This design was run with a modified .lib file in place of the original IHP SG13G2 PDK's. Gate delays, capacitances and power were changed (see the excerpt below), so these are not the results of the original IHP SG13G2. The PDK's .lef, .gds and wire RC files are unchanged.

<file path="config.mk">
export PLATFORM = ihp-sg13g2
export DESIGN_NAME = dmem_arbiter
export DESIGN_NICKNAME = d
export VERILOG_FILES = /design/src/rtl/dmem_arbiter.sv
export SDC_FILE = /design/constraint.sdc
export NUM_CORES = 1
export LEC_CHECK = 0
export ABC_AREA = 1
export BUFFER_PORTS_ARGS = -buffer_cell sg13g2_buf_2
export CORE_MARGIN = 30
export CORE_UTILIZATION = 43
export DETAILED_ROUTE_END_ITERATION = 16
export LIB_FILES = /design/modified/sg13g2_stdcell_typ_1p20V_25C.lib
export PLACE_DENSITY = 0.78
export REMOVE_ABC_BUFFERS = 1
export SYNTH_ARGS = -nofsm -noshare
export SYNTH_HDL_FRONTEND = slang
export SYNTH_SLANG_ARGS = --single-unit
</file>
<file path="constraint.sdc">
create_clock -name Clk -period 1.05 [get_ports Clk]
set_clock_uncertainty 0.05 [all_clocks]
set_input_delay 0.105 -clock Clk [delete_from_list [all_inputs] [get_ports Clk]]
set_output_delay 0.105 -clock Clk [all_outputs]
set_load 0.01 [all_outputs]
</file>
<file path="src/rtl/dmem_arbiter.sv">
// rtl/dmem_arbiter.sv - two-port round-robin arbiter in front of the single-port data memory.
// Optional macro DMEM_ARB_FIXED_PRIO_EN: port 0 gets fixed priority instead of round-robin.
module dmem_arbiter #(
  parameter int BURST_MAX = 4,
  parameter int DATA_W    = 32
) (
  input  logic              Clk,
  input  logic              Reset_n,
  input  logic              Req0,
  input  logic              Req1,
  input  logic              We0,
  input  logic              We1,
  input  logic [31:0]       Addr0,
  input  logic [31:0]       Addr1,
  input  logic [DATA_W-1:0] WData0,
  input  logic [DATA_W-1:0] WData1,
  input  logic              Lock0,
  input  logic              Lock1,
  output logic              Ack0,
  output logic              Ack1,
  output logic [DATA_W-1:0] RData0,
  output logic [DATA_W-1:0] RData1,
  output logic              Busy,
  output logic              Owner,
  output logic [31:0]       MemAddress,
  output logic [DATA_W-1:0] MemWriteData,
  output logic              MemWrite,
  output logic              MemRead,
  input  logic [DATA_W-1:0] MemReadData
);

  localparam int CNT_W = $clog2(BURST_MAX + 1);
  localparam logic [CNT_W-1:0] CNT_CAP = CNT_W'(BURST_MAX - 1);

  typedef enum logic [1:0] {
    IDLE  = 2'd0,
    BUSY0 = 2'd1,
    BUSY1 = 2'd2
  } state_t;

  state_t           state;
  logic             last_gnt;
  logic [CNT_W-1:0] burst_cnt;

  state_t tie_next;
  state_t exit0_next;
  state_t exit1_next;
  logic   hold0;
  logic   hold1;

  // A locked owner keeps the grant only while the burst is below its cap.
  assign hold0 = Lock0 && (burst_cnt < CNT_CAP);
  assign hold1 = Lock1 && (burst_cnt < CNT_CAP);

  always_comb begin
    tie_next   = IDLE;
    exit0_next = IDLE;
    exit1_next = IDLE;
`ifdef DMEM_ARB_FIXED_PRIO_EN
    tie_next   = BUSY0;
    exit0_next = (Req1 && !Req0) ? BUSY1 : IDLE;
    exit1_next = Req0 ? BUSY0 : IDLE;
`else
    tie_next   = last_gnt ? BUSY0 : BUSY1;
    exit0_next = Req1 ? BUSY1 : IDLE;
    exit1_next = Req0 ? BUSY0 : IDLE;
`endif
  end

  always_ff @(posedge Clk or negedge Reset_n) begin
    if (!Reset_n) begin
      state     <= IDLE;
      last_gnt  <= 1'b1;
      burst_cnt <= '0;
      RData0    <= '0;
      RData1    <= '0;
    end else begin
      case (state)
        IDLE: begin
          burst_cnt <= '0;
          if (Req0 && Req1) state <= tie_next;
          else if (Req0)    state <= BUSY0;
          else if (Req1)    state <= BUSY1;
        end
        BUSY0: begin
          last_gnt <= 1'b0;
          if (Req0 && !We0) RData0 <= MemReadData;
          if (hold0) begin
            burst_cnt <= burst_cnt + 1'b1;
          end else begin
            burst_cnt <= '0;
            state     <= exit0_next;
          end
        end
        BUSY1: begin
          last_gnt <= 1'b1;
          if (Req1 && !We1) RData1 <= MemReadData;
          if (hold1) begin
            burst_cnt <= burst_cnt + 1'b1;
          end else begin
            burst_cnt <= '0;
            state     <= exit1_next;
          end
        end
        default: begin
          state     <= IDLE;
          burst_cnt <= '0;
        end
      endcase
    end
  end

  assign Ack0  = (state == BUSY0);
  assign Ack1  = (state == BUSY1);
  assign Busy  = (state != IDLE);
  assign Owner = (state == BUSY1);

  // Memory pins are quiet outside BUSY so an async reset aborts a write mid-cycle.
  always_comb begin
    MemAddress   = '0;
    MemWriteData = '0;
    MemWrite     = 1'b0;
    MemRead      = 1'b0;
    case (state)
      BUSY0: begin
        MemAddress   = Addr0;
        MemWriteData = WData0;
        MemWrite     = Req0 & We0;
        MemRead      = Req0 & ~We0;
      end
      BUSY1: begin
        MemAddress   = Addr1;
        MemWriteData = WData1;
        MemWrite     = Req1 & We1;
        MemRead      = Req1 & ~We1;
      end
      default: ;
    endcase
  end

endmodule

</file>
<file path="ihp-sg13g2_excerpts/config.mk">
# Excerpt of ihp-sg13g2/config.mk
# A value set with ?= is a default, which the design's own settings replace.
export DONT_USE_CELLS += \
sg13g2_lgcp_1 \
sg13g2_sighold \
sg13g2_slgcp_1 \
sg13g2_dfrbp_2
export CORE_MARGIN ?= 17.5
export PLACE_DENSITY ?= 0.65
export MIN_ROUTING_LAYER    ?= Metal2
export MAX_ROUTING_LAYER    ?= Metal5
</file>
<file path="ihp-sg13g2_excerpts/tech.lef">
# Excerpt of ihp-sg13g2/lef/sg13g2_tech.lef
LAYER Metal2
  TYPE ROUTING ;
  DIRECTION VERTICAL ;
  PITCH 0.48 ;
  WIDTH 0.20 ;
END Metal2
LAYER Metal3
  TYPE ROUTING ;
  DIRECTION HORIZONTAL ;
  PITCH 0.42 ;
  WIDTH 0.20 ;
END Metal3
LAYER Metal4
  TYPE ROUTING ;
  DIRECTION VERTICAL ;
  PITCH 0.48 ;
  WIDTH 0.20 ;
END Metal4
LAYER Metal5
  TYPE ROUTING ;
  DIRECTION HORIZONTAL ;
  PITCH 0.42 ;
  WIDTH 0.20 ;
END Metal5
# Excerpt of ihp-sg13g2/lef/sg13g2_stdcell.lef
SITE CoreSite
  CLASS CORE ;
  SIZE 0.48 BY 3.78 ;
END CoreSite
</file>
<file path="ihp-sg13g2_excerpts/setRC.tcl">
# Excerpt of ihp-sg13g2/setRC.tcl
# kohm/um and pF/um, for estimates until the routed wires are extracted.
set_layer_rc -layer Metal2 -resistance 2.53519E-03 -capacitance 1.69121E-04
set_layer_rc -layer Metal3 -resistance 1.54329E-03 -capacitance 1.82832E-04
set_layer_rc -layer Metal4 -resistance 6.31424E-04 -capacitance 1.66454E-04
set_layer_rc -layer Metal5 -resistance 6.84051E-04 -capacitance 8.57431E-05
set_wire_rc -signal -resistance 2.07259E-03 -capacitance 1.73072E-04
set_wire_rc -clock -resistance 2.48603E-03 -capacitance 1.44812E-04
</file>
<file path="ihp-sg13g2_excerpts/modified/cells.lib">
/* modified .lib: these are not the original PDK's values */
/* An excerpt, not the whole library; the values are the modified ones that the flow read. Cells:
   for some kinds of gate, the type with the most total area after synthesis (run 1). It also covers
   part of the worst setup path after synthesis (run 1). Delay tables are given for some arcs of
   that path, cut to the rows and columns near its slews and loads. Further tables are examples,
   with their first few index points only. Other cells, attributes and tables are omitted. */
/* /design/modified/sg13g2_stdcell_typ_1p20V_25C.lib (modified) */
library (sg13g2_stdcell_typ_1p20V_25C) {
  delay_model : table_lookup;
  capacitive_load_unit (1,pf);
  leakage_power_unit : "1pW";
  time_unit : "1ns";
  voltage_unit : "1V";
  nom_voltage : 1.2;
  power_lut_template (POWER_7x7ds1) {
    variable_1 : input_transition_time;
    variable_2 : total_output_net_capacitance;
  }
  lu_table_template (TIMING_DELAY_7x7ds1) {
    variable_1 : input_net_transition;
    variable_2 : total_output_net_capacitance;
  }
  power_lut_template (passive_POWER_7x1ds1) {
    variable_1 : input_transition_time;
  }
  cell (sg13g2_a21oi_1) {
    area : 9.072;
    cell_leakage_power : 62.9624;
    pin (Y) {
      direction : "output";
      function : "!((A1*A2)+B1)";
      max_capacitance : 0.3;
      timing () {
        related_pin : "A1";
        timing_sense : negative_unate;
        timing_type : combinational;
        cell_rise (TIMING_DELAY_7x7ds1) {
          index_1 ("0.0186, 0.0966, 0.174");
          index_2 ("0.001, 0.0234, 0.039");
          values ( \
            "0.032368, 0.123305, 0.185428", \
            "0.050127, 0.145702, 0.208117", \
            "0.0598483, 0.164532, 0.227741" \
          );
        }
      }
      internal_power () {
        related_pin : "B1";
        rise_power (POWER_7x7ds1) {
          index_1 ("0.0186, 0.0966, 0.174");
          index_2 ("0.001, 0.0234");
          values ( \
            "0.00167563, 0.00200996", \
            "0.00163122, 0.00182401", \
            "0.00174628, 0.00176681" \
          );
        }
      }
    }
    pin (A1) {
      direction : "input";
      capacitance : 0.00277281;
      rise_capacitance : 0.00274705;
      fall_capacitance : 0.00279857;
    }
    pin (A2) {
      direction : "input";
      capacitance : 0.00280553;
      rise_capacitance : 0.00284815;
      fall_capacitance : 0.00276291;
    }
    pin (B1) {
      direction : "input";
      capacitance : 0.00264803;
      rise_capacitance : 0.0027129;
      fall_capacitance : 0.00258317;
    }
  }
  cell (sg13g2_buf_2) {
    area : 9.072;
    cell_leakage_power : 183.36;
    pin (X) {
      direction : "output";
      function : "A";
      max_capacitance : 0.6;
      timing () {
        related_pin : "A";
        timing_sense : positive_unate;
        timing_type : combinational;
        cell_fall (TIMING_DELAY_7x7ds1) {
          index_1 ("0.0186, 0.0966, 0.174");
          index_2 ("0.001, 0.0468");
          values ( \
            "0.0592163, 0.118891", \
            "0.0944088, 0.155345", \
            "0.117547, 0.18033" \
          );
        }
      }
    }
    pin (A) {
      direction : "input";
      capacitance : 0.00193825;
      rise_capacitance : 0.00197062;
      fall_capacitance : 0.00190588;
    }
  }
  cell (sg13g2_dfrbpq_1) {
    area : 48.9888;
    cell_leakage_power : 250.153;
    pin (Q) {
      direction : "output";
      function : "IQ";
      max_capacitance : 0.3;
      timing () {
        related_pin : "CLK";
        timing_sense : non_unate;
        timing_type : rising_edge;
        cell_rise (TIMING_DELAY_7x7ds1) {
          index_1 ("0.0186, 0.0966, 0.174");
          index_2 ("0.001, 0.0234, 0.039");
          values ( \
            "0.153186, 0.217125, 0.259575", \
            "0.190005, 0.254508, 0.297071", \
            "0.215161, 0.279545, 0.322098" \
          );
        }
      }
    }
    pin (CLK) {
      direction : "input";
      capacitance : 0.00276968;
      rise_capacitance : 0.00296935;
      fall_capacitance : 0.00253673;
      internal_power () {
        rise_power (passive_POWER_7x1ds1) {
          index_1 ("0.0186, 0.0966, 0.174");
          values ( \
            "0.0121515, 0.0117266, 0.0117556" \
          );
        }
      }
    }
    pin (D) {
      direction : "input";
      capacitance : 0.00141962;
      rise_capacitance : 0.00140953;
      fall_capacitance : 0.00142972;
    }
    pin (RESET_B) {
      direction : "input";
      capacitance : 0.00508666;
      rise_capacitance : 0.00509659;
      fall_capacitance : 0.00507838;
    }
    ff (IQ,IQN) {
      clear : "RESET_B'";
      clocked_on : "CLK";
      next_state : "D";
    }
  }
  cell (sg13g2_inv_1) {
    area : 5.4432;
    cell_leakage_power : 42.8422;
    pin (Y) {
      direction : "output";
      function : "!(A)";
      max_capacitance : 0.3;
      timing () {
        related_pin : "A";
        timing_sense : negative_unate;
        timing_type : combinational;
        cell_fall (TIMING_DELAY_7x7ds1) {
          index_1 ("0.0186, 0.0966");
          index_2 ("0.001, 0.0234, 0.039");
          values ( \
            "0.014714, 0.0533897, 0.0788899", \
            "0.0293663, 0.087209, 0.115057" \
          );
        }
      }
      internal_power () {
        related_pin : "A";
        rise_power (POWER_7x7ds1) {
          index_1 ("0.0186, 0.0966, 0.174");
          index_2 ("0.001, 0.0234, 0.039");
          values ( \
            "0.00116914, 0.00150345, 0.00149885", \
            "0.0011688, 0.00131735, 0.00137638", \
            "0.00131008, 0.00127447, 0.00131012" \
          );
        }
      }
    }
    pin (A) {
      direction : "input";
      capacitance : 0.00249468;
      rise_capacitance : 0.0025397;
      fall_capacitance : 0.00244967;
    }
  }
  cell (sg13g2_nand2_1) {
    area : 7.2576;
    cell_leakage_power : 58.4968;
    pin (Y) {
      direction : "output";
      function : "!(A*B)";
      max_capacitance : 0.3;
      timing () {
        related_pin : "A";
        timing_sense : negative_unate;
        timing_type : combinational;
        cell_rise (TIMING_DELAY_7x7ds1) {
          index_1 ("0.0186, 0.0966, 0.174");
          index_2 ("0.001, 0.0234, 0.039");
          values ( \
            "0.01772, 0.067751, 0.101475", \
            "0.0340904, 0.10102, 0.135947", \
            "0.0422599, 0.12738, 0.166479" \
          );
        }
      }
    }
    pin (A) {
      direction : "input";
      capacitance : 0.00202015;
      rise_capacitance : 0.00204935;
      fall_capacitance : 0.00199095;
    }
    pin (B) {
      direction : "input";
      capacitance : 0.00208468;
      rise_capacitance : 0.00216722;
      fall_capacitance : 0.00200214;
    }
  }
  cell (sg13g2_nor2_1) {
    area : 7.2576;
    cell_leakage_power : 58.8757;
    pin (Y) {
      direction : "output";
      function : "!(A+B)";
      max_capacitance : 0.3;
    }
    pin (A) {
      direction : "input";
      capacitance : 0.00316231;
      rise_capacitance : 0.00313267;
      fall_capacitance : 0.00319195;
    }
    pin (B) {
      direction : "input";
      capacitance : 0.00303582;
      rise_capacitance : 0.00311248;
      fall_capacitance : 0.00295915;
    }
  }
  cell (sg13g2_nor2_2) {
    area : 10.8864;
    pin (Y) {
      direction : "output";
      function : "!(A+B)";
      max_capacitance : 0.3;
      timing () {
        related_pin : "B";
        timing_sense : negative_unate;
        timing_type : combinational;
        cell_rise (TIMING_DELAY_7x7ds1) {
          index_1 ("0.0186, 0.0966");
          index_2 ("0.001, 0.0234");
          values ( \
            "0.0279548, 0.0893855", \
            "0.0464264, 0.119918" \
          );
        }
      }
    }
    pin (A) {
      direction : "input";
      capacitance : 0.00603545;
      rise_capacitance : 0.0059879;
      fall_capacitance : 0.006083;
    }
    pin (B) {
      direction : "input";
      capacitance : 0.00582849;
      rise_capacitance : 0.00598116;
      fall_capacitance : 0.00567581;
    }
  }
  cell (sg13g2_o21ai_1) {
    area : 9.072;
    cell_leakage_power : 111.443;
    pin (Y) {
      direction : "output";
      function : "!((A1+A2)*B1)";
      max_capacitance : 0.3;
      timing () {
        related_pin : "A2";
        timing_sense : negative_unate;
        timing_type : combinational;
        cell_rise (TIMING_DELAY_7x7ds1) {
          index_1 ("0.0186, 0.0966");
          index_2 ("0.001, 0.0234, 0.039");
          values ( \
            "0.0596535, 0.220691, 0.330211", \
            "0.0896553, 0.257032, 0.36691" \
          );
        }
      }
    }
    pin (A1) {
      direction : "input";
      capacitance : 0.0034727;
      rise_capacitance : 0.00356811;
      fall_capacitance : 0.00337729;
    }
    pin (A2) {
      direction : "input";
      capacitance : 0.00344082;
      rise_capacitance : 0.00363337;
      fall_capacitance : 0.00324827;
    }
    pin (B1) {
      direction : "input";
      capacitance : 0.00330592;
      rise_capacitance : 0.00339861;
      fall_capacitance : 0.00321323;
    }
  }
  cell (sg13g2_or2_1) {
    area : 9.072;
    cell_leakage_power : 103.406;
    pin (X) {
      direction : "output";
      function : "(A+B)";
      max_capacitance : 0.3;
      timing () {
        related_pin : "A";
        timing_sense : positive_unate;
        timing_type : combinational;
        cell_rise (TIMING_DELAY_7x7ds1) {
          index_1 ("0.0186, 0.0966");
          index_2 ("0.001, 0.0234");
          values ( \
            "0.042275, 0.0917557", \
            "0.0701478, 0.120021" \
          );
        }
      }
    }
    pin (A) {
      direction : "input";
      capacitance : 0.00199969;
      rise_capacitance : 0.00199203;
      fall_capacitance : 0.00200733;
    }
    pin (B) {
      direction : "input";
      capacitance : 0.00186067;
      rise_capacitance : 0.00190266;
      fall_capacitance : 0.00181867;
    }
  }
}
</file>
The following results are with the modified .lib, not the original.
## The excerpt's cells in the synthesized netlist (run 1)

Instances and area:

| cell type | count | area of all instances (sq um) |
|---|---|---|
| dfrbpq_1 | 69 | 3380.2 |
| inv_1 | 134 | 729.4 |
| a21oi_1 | 66 | 598.8 |
| o21ai_1 | 65 | 589.7 |
| nand2_1 | 79 | 573.4 |
| nor2_1 | 67 | 486.3 |
| buf_2 | 13 | 117.9 |
| nor2_2 | 2 | 21.8 |
| or2_1 | 1 | 9.1 |
| types not in the excerpt (6) | 28 | 270.3 |
| all cells | 524 | 6776.8 |

## Cell delays on the worst setup path before layout (run 1)

Ideal clock, no wire load.

- Path kind: register to output
- Clock arrival at the launching flip-flop: 0.0000 ns

Arcs:

| cell type | arc | transitions | input slew (ns) | load (pF) | cell delay (ns) |
|---|---|---|---|---|---|
| dfrbpq_1 | CLK->Q | rise->rise | 0.0000 | 0.0154 | 0.1853 |
| inv_2 | A->Y | rise->fall | 0.0708 | 0.0176 | 0.0410 |
| nor2_2 | B->Y | fall->rise | 0.0306 | 0.0167 | 0.0753 |
| inv_1 | A->Y | rise->fall | 0.0805 | 0.0043 | 0.0342 |
| buf_4 | A->X | fall->fall | 0.0232 | 0.0258 | 0.0794 |
| buf_2 | A->X | fall->fall | 0.0335 | 0.0325 | 0.1071 |
| o21ai_1 | A2->Y | fall->rise | 0.0597 | 0.0100 | 0.1415 |

- Data arrival time: 0.6638 ns
- Required time: 0.8950 ns
- Setup slack: 0.2312 ns

The following results are with the modified .lib, not the original.
==> results of run 1 <==
==> registers in the layout, indices dropped and copies added, names as in the netlist <==
register and flops:
burst_cnt 2, RData1 32, state 2, last_gnt 1
RData0 32
==> how the worst max path moves through the flow <==
stage          startpoint               to  cells past startpoint
2_1_floorplan    state[1]        RData1[0]                      5
4_1_cts          state[0]    MemAddress[8]                      8
5_1_grt          state[0]  MemWriteData[8]                      8
3_3_place_gp     state[0]        RData1[3]                      8
6_report         state[0]  MemWriteData[8]                      8
3_5_place_dp     state[0]        RData1[3]                      8
==> metrics by stage <==
step / hold WS (ps) / instance area (sq um)
floorplan: 148 / 6500
global placement: 180 / 9810
detailed placement: 183 / 9810
CTS: 42.6 / 11800
global route: 78.5 / 13100
finish: 62.4 / 13100
==> layout make-up <==
type	count	area (sq um)	area share, %
clock buffer	28	552	4.21
inverter	136	749	5.71
sequential	69	3380	25.8
multi-input combinational	290	2770	21.1
timing repair buffer	441	5660	43.2
==> worst max-delay path, cell delays in order, from the launching register on <==
cell and delay (ps):
dfrbpq_2 190, buf_8 70, nor2_2 80, buf_8 100, buf_16 70, buf_1 70, nand2_2 30, o21ai_1 40
buf_2 140
==> timing repair <==
| item | CTS | global route |
|---|---|---|
| gates resized for setup | 111 | 160 |
| setup buffers | 17 | 20 |
| endpoints found under the hold margin | 69 | 0 |
| endpoints found under the setup margin | 68 | 125 |
| hold buffers | 37 | 0 |
| pin swaps | 8 | 15 |
==> cells in the mapped netlist (2+ instances only) <==
| library cell | count |
|---|---|
| nand3_1 | 8 |
| a21oi_1 | 66 |
| buf_1 | 10 |
| nor2_2 | 2 |
| inv_1 | 134 |
| dfrbpq_1 | 69 |
| o21ai_1 | 65 |
| nor2_1 | 67 |
| nand2_1 | 79 |
| inv_2 | 2 |
| buf_4 | 6 |
| buf_2 | 13 |
==> where the power goes <==
part	switching (mW)	total (mW)	internal, mW
Combinational	3.40	6.77	3.38
Clock	0.759	2.14	1.38
Sequential	0.460	6.13	5.67
Total	4.61	15.0	10.4
==> cells by family (layout without fill, tap and decap cells) <==
| family | Yosys count | in the layout |
|---|---|---|
| flops | 69 | 69 |
| compound gates | 131 | 131 |
| buf+inv | 165 | 605 |
| simple gates | 159 | 159 |
==> layer usage <==
layer / part of all wire (%) / global-route usage [%] / wire (microns)
Metal2: 49 / 28.1 / 16900
Metal3: 45 / 19.5 / 15400
Metal4: 5.4 / 0.169 / 1860
Metal5: 0 / 0 / 0
==> reports/qor.txt, run 1 <==
======================================================================================
Setup-failing EPs final                                                             87
Largest area contributor in the synthesized netlist                           dfrbpq_1
Most used flip-flop cell after synthesis                                      dfrbpq_1
Maximum vdd drop                                                               22.2 mV
Residual DRC count                                                                   0
Period Utilization, post-route                                                    117%
Instance count after placement with tap cells included                             870
H-tree depth                                                                         4
Worst hold path endpoint                                                      state[1]
Max Transition Viols Final                                                           0
Wire length of the first global-routing pass                              42900 microns
Chip Width                                                                 186 microns
Worst slack, placed                                                            42.2 ps
Post-synthesis sequential area ratio                                             49.9%
Clock Latency Late Sink                                                         280 ps
Failing checks                                                            max-fanout violations, negative setup slack
Top library cells by usage in the layout, fill and taps aside             buf_2, inv_1, dfrbpq_1, o21ai_1, a21oi_1
Utilization after layout                                                         83.9%
Worst setup slack after layout                                                 -183 ps
Detailed Route Iter0 Violations                                                    416
Worst slew margin                                                                92.9%
TritonCTS clock tree                                                             built
Synthesized area                                                            6780 sq um
Antenna Cells                                                                        0
Synthesized flop and latch total                                                    69
Share of final-layout standard cells stronger than drive strength 1              53.9%
Wirelength per Cell                                                       35.5 microns
RSZ-0062 raised after global routing                                               yes
Min Tclk post-route                                                            1230 ps
Die footprint                                                              34400 sq um
Hold path depth                                                                      7
Clock Path Buffers                                                                   2
Synthesized-area fraction occupied by ao, oa, aoi and oai cells                  17.5%
Transition time at the pin with the least slew margin                           179 ps
Initial antenna violation count                                                      0
Clk sinks                                                                           69
CTS Root Buffer Type                                                             buf_4
Ys Warns                                                                             1
Status                                                                    finished, violations left
Total iterations of the first detailed-routing run                                   5
Category of the worst setup path launch point                                 register
Count of standard-cell rows                                                         33
Pin count of the biggest net entering global routing                                17
Main combinational cell family by area after synthesis                    compound AO/OA/AOI/OAI gates
Top-Level Pins                                                                     302
Depth of the worst register-to-register path                                        11
Crit Path Max Fanout                                                                 6
Total Power                                                                    15.0 mW
Highest clock rate                                                             811 MHz
Startpoint of the most critical register-to-register path                     state[0]
Endpoint of the worst register-to-register path                             RData1[13]
Max-fanout violation count                                                           1
Area delta synth->final                                                          93.5%
Largest cells by area after synthesis                                     dfrbpq_1, inv_1, a21oi_1
Distinct cell type count of the synthesized netlist                                 15
Placeable Area                                                             15600 sq um
Share of synthesized cell area in and, or, nand and nor gates                    17.5%
Number of CTS-inserted buffers                                                      17
Via density per instance                                                          5.57
Detail Route Antenna Nets                                                            0
Critical path class                                                       register to output port
Clock slew at the register clock pins of the worst setup and hold paths          30 ps
Final Instance Count excl. Fillers                                                 964
HPWL after DPL                                                            24200 microns
# Taps                                                                               0
Hold Crit Class                                                           primary input to register
Xor and xnor fraction of the mapped netlist area                                    0%
Total length of routed wires                                              34200 microns
Mean Syn Cell Area                                                          12.9 sq um
Fillcell total                                                                     470
Synthesized netlist cell count                                                     524
Area share of the largest cell type after synthesis                              49.9%
Pwr dens                                                                  1150 nW/um^2
Mux contribution to synthesized area                                                0%
GRT Overall Usage                                                                11.7%
Worst Hold Launch                                                                 Req1
Data required time of the critical path                                         890 ps
Floorplan die height                                                       186 microns
Number of max-capacitance violations reported                                        0
Count of vias placed by the detailed router                                       5371
Number of nets at the end of the flow                                             1123
Initial core utilization                                                         43.4%
Grt ovf                                                                              0
Final estimated routing congestion in global placement                           0.727
Setup Total Neg Slack                                                        -10050 ps
Most common library cell in the layout ignoring fill and taps                    buf_2
Total leakage power                                                             276 nW
Crit path capture type                                                     output port
Arrival @ worst endpoint                                                       1080 ps
Vias in the first global route                                                    5075
Number of port buffers                                                             301
Number of endpoints with negative hold slack in the final report                     0
Setup slack of the most critical reg-to-reg path                               -150 ps
======================================================================================
(Power assumes the default switching activity.)
==> inputs of run 2 (changes only) <==
CELL_PAD_IN_SITES_DETAIL_PLACEMENT = 0   (was default)
CELL_PAD_IN_SITES_GLOBAL_PLACEMENT = 1   (was default)
CORE_UTILIZATION = 30   (was 43)
CTS_BUF_LIST = sg13g2_buf_8   (was default)
SLEW_MARGIN = 20   (was default)
The following results are with the modified .lib, not the original.
==> reports/qor.txt, run 2 (synthesis results as in run 1) <==
======================================================================================
Status                                                                    finished, violations left
Min Tclk post-route                                                            1080 ps   -158 ps
Worst slew margin                                                                91.9%   -0.99 points
Transition time at the pin with the least slew margin                           204 ps   +24.7 ps
Number of endpoints with negative hold slack in the final report                     0   unchanged
Highest clock rate                                                             930 MHz   +15%
Maximum vdd drop                                                               13.6 mV   -39%
Worst slack, placed                                                            29.2 ps   -13.0 ps
Switching Power                                                                3.90 mW   -16%
Sequential cell fraction of total power                                          45.2%   +4.5 points
Crit path capture type                                                     output port
Total iterations of the first detailed-routing run                                   4   -1
Count of standard-cell rows                                                         39   +18%
Setup-failing EPs final                                                             31   -64%
Pwr dens                                                                  1200 nW/um^2   +4.3%
Grt ovf                                                                              0   unchanged
Via density per instance                                                          4.97   -11%
Number of max-capacitance violations reported                                        0   unchanged
Count of vias placed by the detailed router                                       4502   -16%
GRT Overall Usage                                                                8.19%   -3.5 points
Utilization after layout                                                         50.2%   -34 points
Crit Path Max Fanout                                                                 7   +1
Clock network fraction of total power                                            13.5%   -0.7 points
Wire length of the first global-routing pass                              38300 microns   -11%
Share of total power in combinational logic                                      41.2%   -3.8 points
Clock Path Buffers                                                                   2   unchanged
Critical Path, Cell by Cell                                               inv_4 -> nor2_2 -> buf_8 -> buf_16 -> buf_8 -> nand2_2 -> o21ai_1 -> buf_2
Critical path class                                                       register to output port
Final estimated routing congestion in global placement                           0.686   -5.7%
Floorplan die height                                                       210 microns   +13%
Top library cells by usage in the layout, fill and taps aside             buf_2, inv_1, dfrbpq_1, nor2_1, a21oi_1
CTS Root Buffer Type                                                             buf_8
Detail Route Antenna Nets                                                            0   unchanged
Cell Int Power                                                                 9.36 mW   -10%
Slowest cell on the critical path                                             dfrbpq_2
Vias in the first global route                                                    4589   -9.6%
TritonCTS clock tree                                                             built
Leading registers by flop count                                           RData0 x32, RData1 x32
Period Utilization, post-route                                                    102%   -15 points
Instance area at placement                                                  9740 sq um   -0.78%
Top-Level Pins                                                                     302   unchanged
Detailed Route Iter0 Violations                                                    169   -59%
Wirelength per Cell                                                       31.2 microns   -12%
Initial core utilization                                                         30.7%   -13 points
Share of final-layout standard cells stronger than drive strength 1              44.8%   -9.2 points
Crit path largest cell delay                                                    210 ps   +20 ps
HPWL after DPL                                                            24800 microns   +2.7%
Max Transition Viols Final                                                           0   unchanged
Most common library cell in the layout ignoring fill and taps                    buf_2
Area delta synth->final                                                          63.7%
Clock slew at the register clock pins of the worst setup and hold paths          30 ps   about the same
Clk sinks                                                                           69   unchanged
Total length of routed wires                                              28200 microns   -17%
Placeable Area                                                             22100 sq um   +41%
Most frequent cell on the critical path                                          buf_8
# Taps                                                                               0   unchanged
Number of nets at the end of the flow                                             1064   -5.3%
Die footprint                                                              44200 sq um   +28%
Pin count of the biggest net entering global routing                                17   unchanged
Arrival @ worst endpoint                                                        920 ps   -160 ps
Total Power                                                                    13.3 mW   -12%
Number of CTS-inserted buffers                                                      17   unchanged
Sw Share                                                                         29.4%   -1.3 points
Category of the worst setup path launch point                                 register
Post-route design area                                                     11100 sq um   -15%
Number of port buffers                                                             301   unchanged
Failing checks                                                            max-fanout violations, negative setup slack
RSZ-0062 raised after global routing                                               yes
Data required time of the critical path                                         890 ps   about the same
Number of buffers inserted by hold repair at cts                                     0   -100%
Residual DRC count                                                                   0   unchanged
H-tree depth                                                                         4   unchanged
Hold Crit Class                                                           primary input to register
Worst-case hold slack                                                          23.3 ps   -39.1 ps
Total leakage power                                                             574 nW   +110%
Clock Latency Late Sink                                                         190 ps   -90 ps
Chip Width                                                                 210 microns   +13%
Worst setup slack after layout                                                -25.1 ps   +158 ps
Initial antenna violation count                                                      0   unchanged
Antenna Cells                                                                        0   unchanged
Max-fanout violation count                                                           1   unchanged
======================================================================================
==> run 2: cell types whose count changed in the layout (fill, tap and decap cells not counted), sizes merged <==
cell,change
buf,-33
inv,+11
dlygate4sd3,-37
==> run 2: per-layer routing <==
layer   vias up  track usage (%)  share of wire (%)  wire (microns)
Metal5        -                0                  0               0
Metal4        0            0.127                1.8             497
Metal3       68             15.0                 51           14300
Metal1     2386                -                  -               -
Metal2     2048             17.9                 47           13400
==> run 2: what timing repair did <==
item                                    4_1_cts  5_1_grt
endpoints found under the setup margin       66       93
gates resized for setup                      51       70
setup buffers                                 6        9
pin swaps                                     5        8
==> run 2: worst paths after layout <==
check                               start        endpoint  slack [ps]  cells after the start
max                              state[1]  MemAddress[22]         -30                      8
min                        MemReadData[7]       RData0[7]          20                      3
max reg2reg                      state[1]      RData1[18]          20                     10
min reg2reg                  burst_cnt[0]    burst_cnt[0]         190                      1
max in group asynchronous         Reset_n      RData1[26]         520                      3
min in group asynchronous         Reset_n        state[0]         190                      2
==> run 2: cell type report <==
type,instances,area (sq um)
Fill cell,1373,11000
Timing Repair Buffer,382,4000
Sequential cell,69,3380
Multi-Input combinational cell,290,2490
Inverter,136,753
Clock buffer,17,401
Clock inverter,11,59.9
==> run 2: through the flow <==
stage,std cells,TNS (ps)
2_1_floorplan,495,-59750
3_3_place_gp,862,0
3_5_place_dp,862,0
4_1_cts,896,-55.2
5_1_grt,905,-4290
6_report,905,-287
==> run 2: worst max-delay path, delay by kind of cell, from the launching register on <==
kind	cells	cell delay, ps
AOI/OAI and AO/OA	1	40
DFF	1	210
and+or+nand+nor	2	90
buffers and inverters	5	400
==> run 2: power by group through the flow <==
| stage | Combinational [mW] | Sequential, mW | Clock (mW) |
|---|---|---|---|
| finish | 5.47 | 6.00 | 1.79 |
| global route | 5.99 | 6.09 | 1.94 |
| CTS | 5.10 | 6.01 | 1.83 |
| detailed placement | 4.54 | 6.02 | 0 |
| global placement | 4.55 | 5.98 | 0 |
| floorplan | 1.52 | 6.24 | 0 |
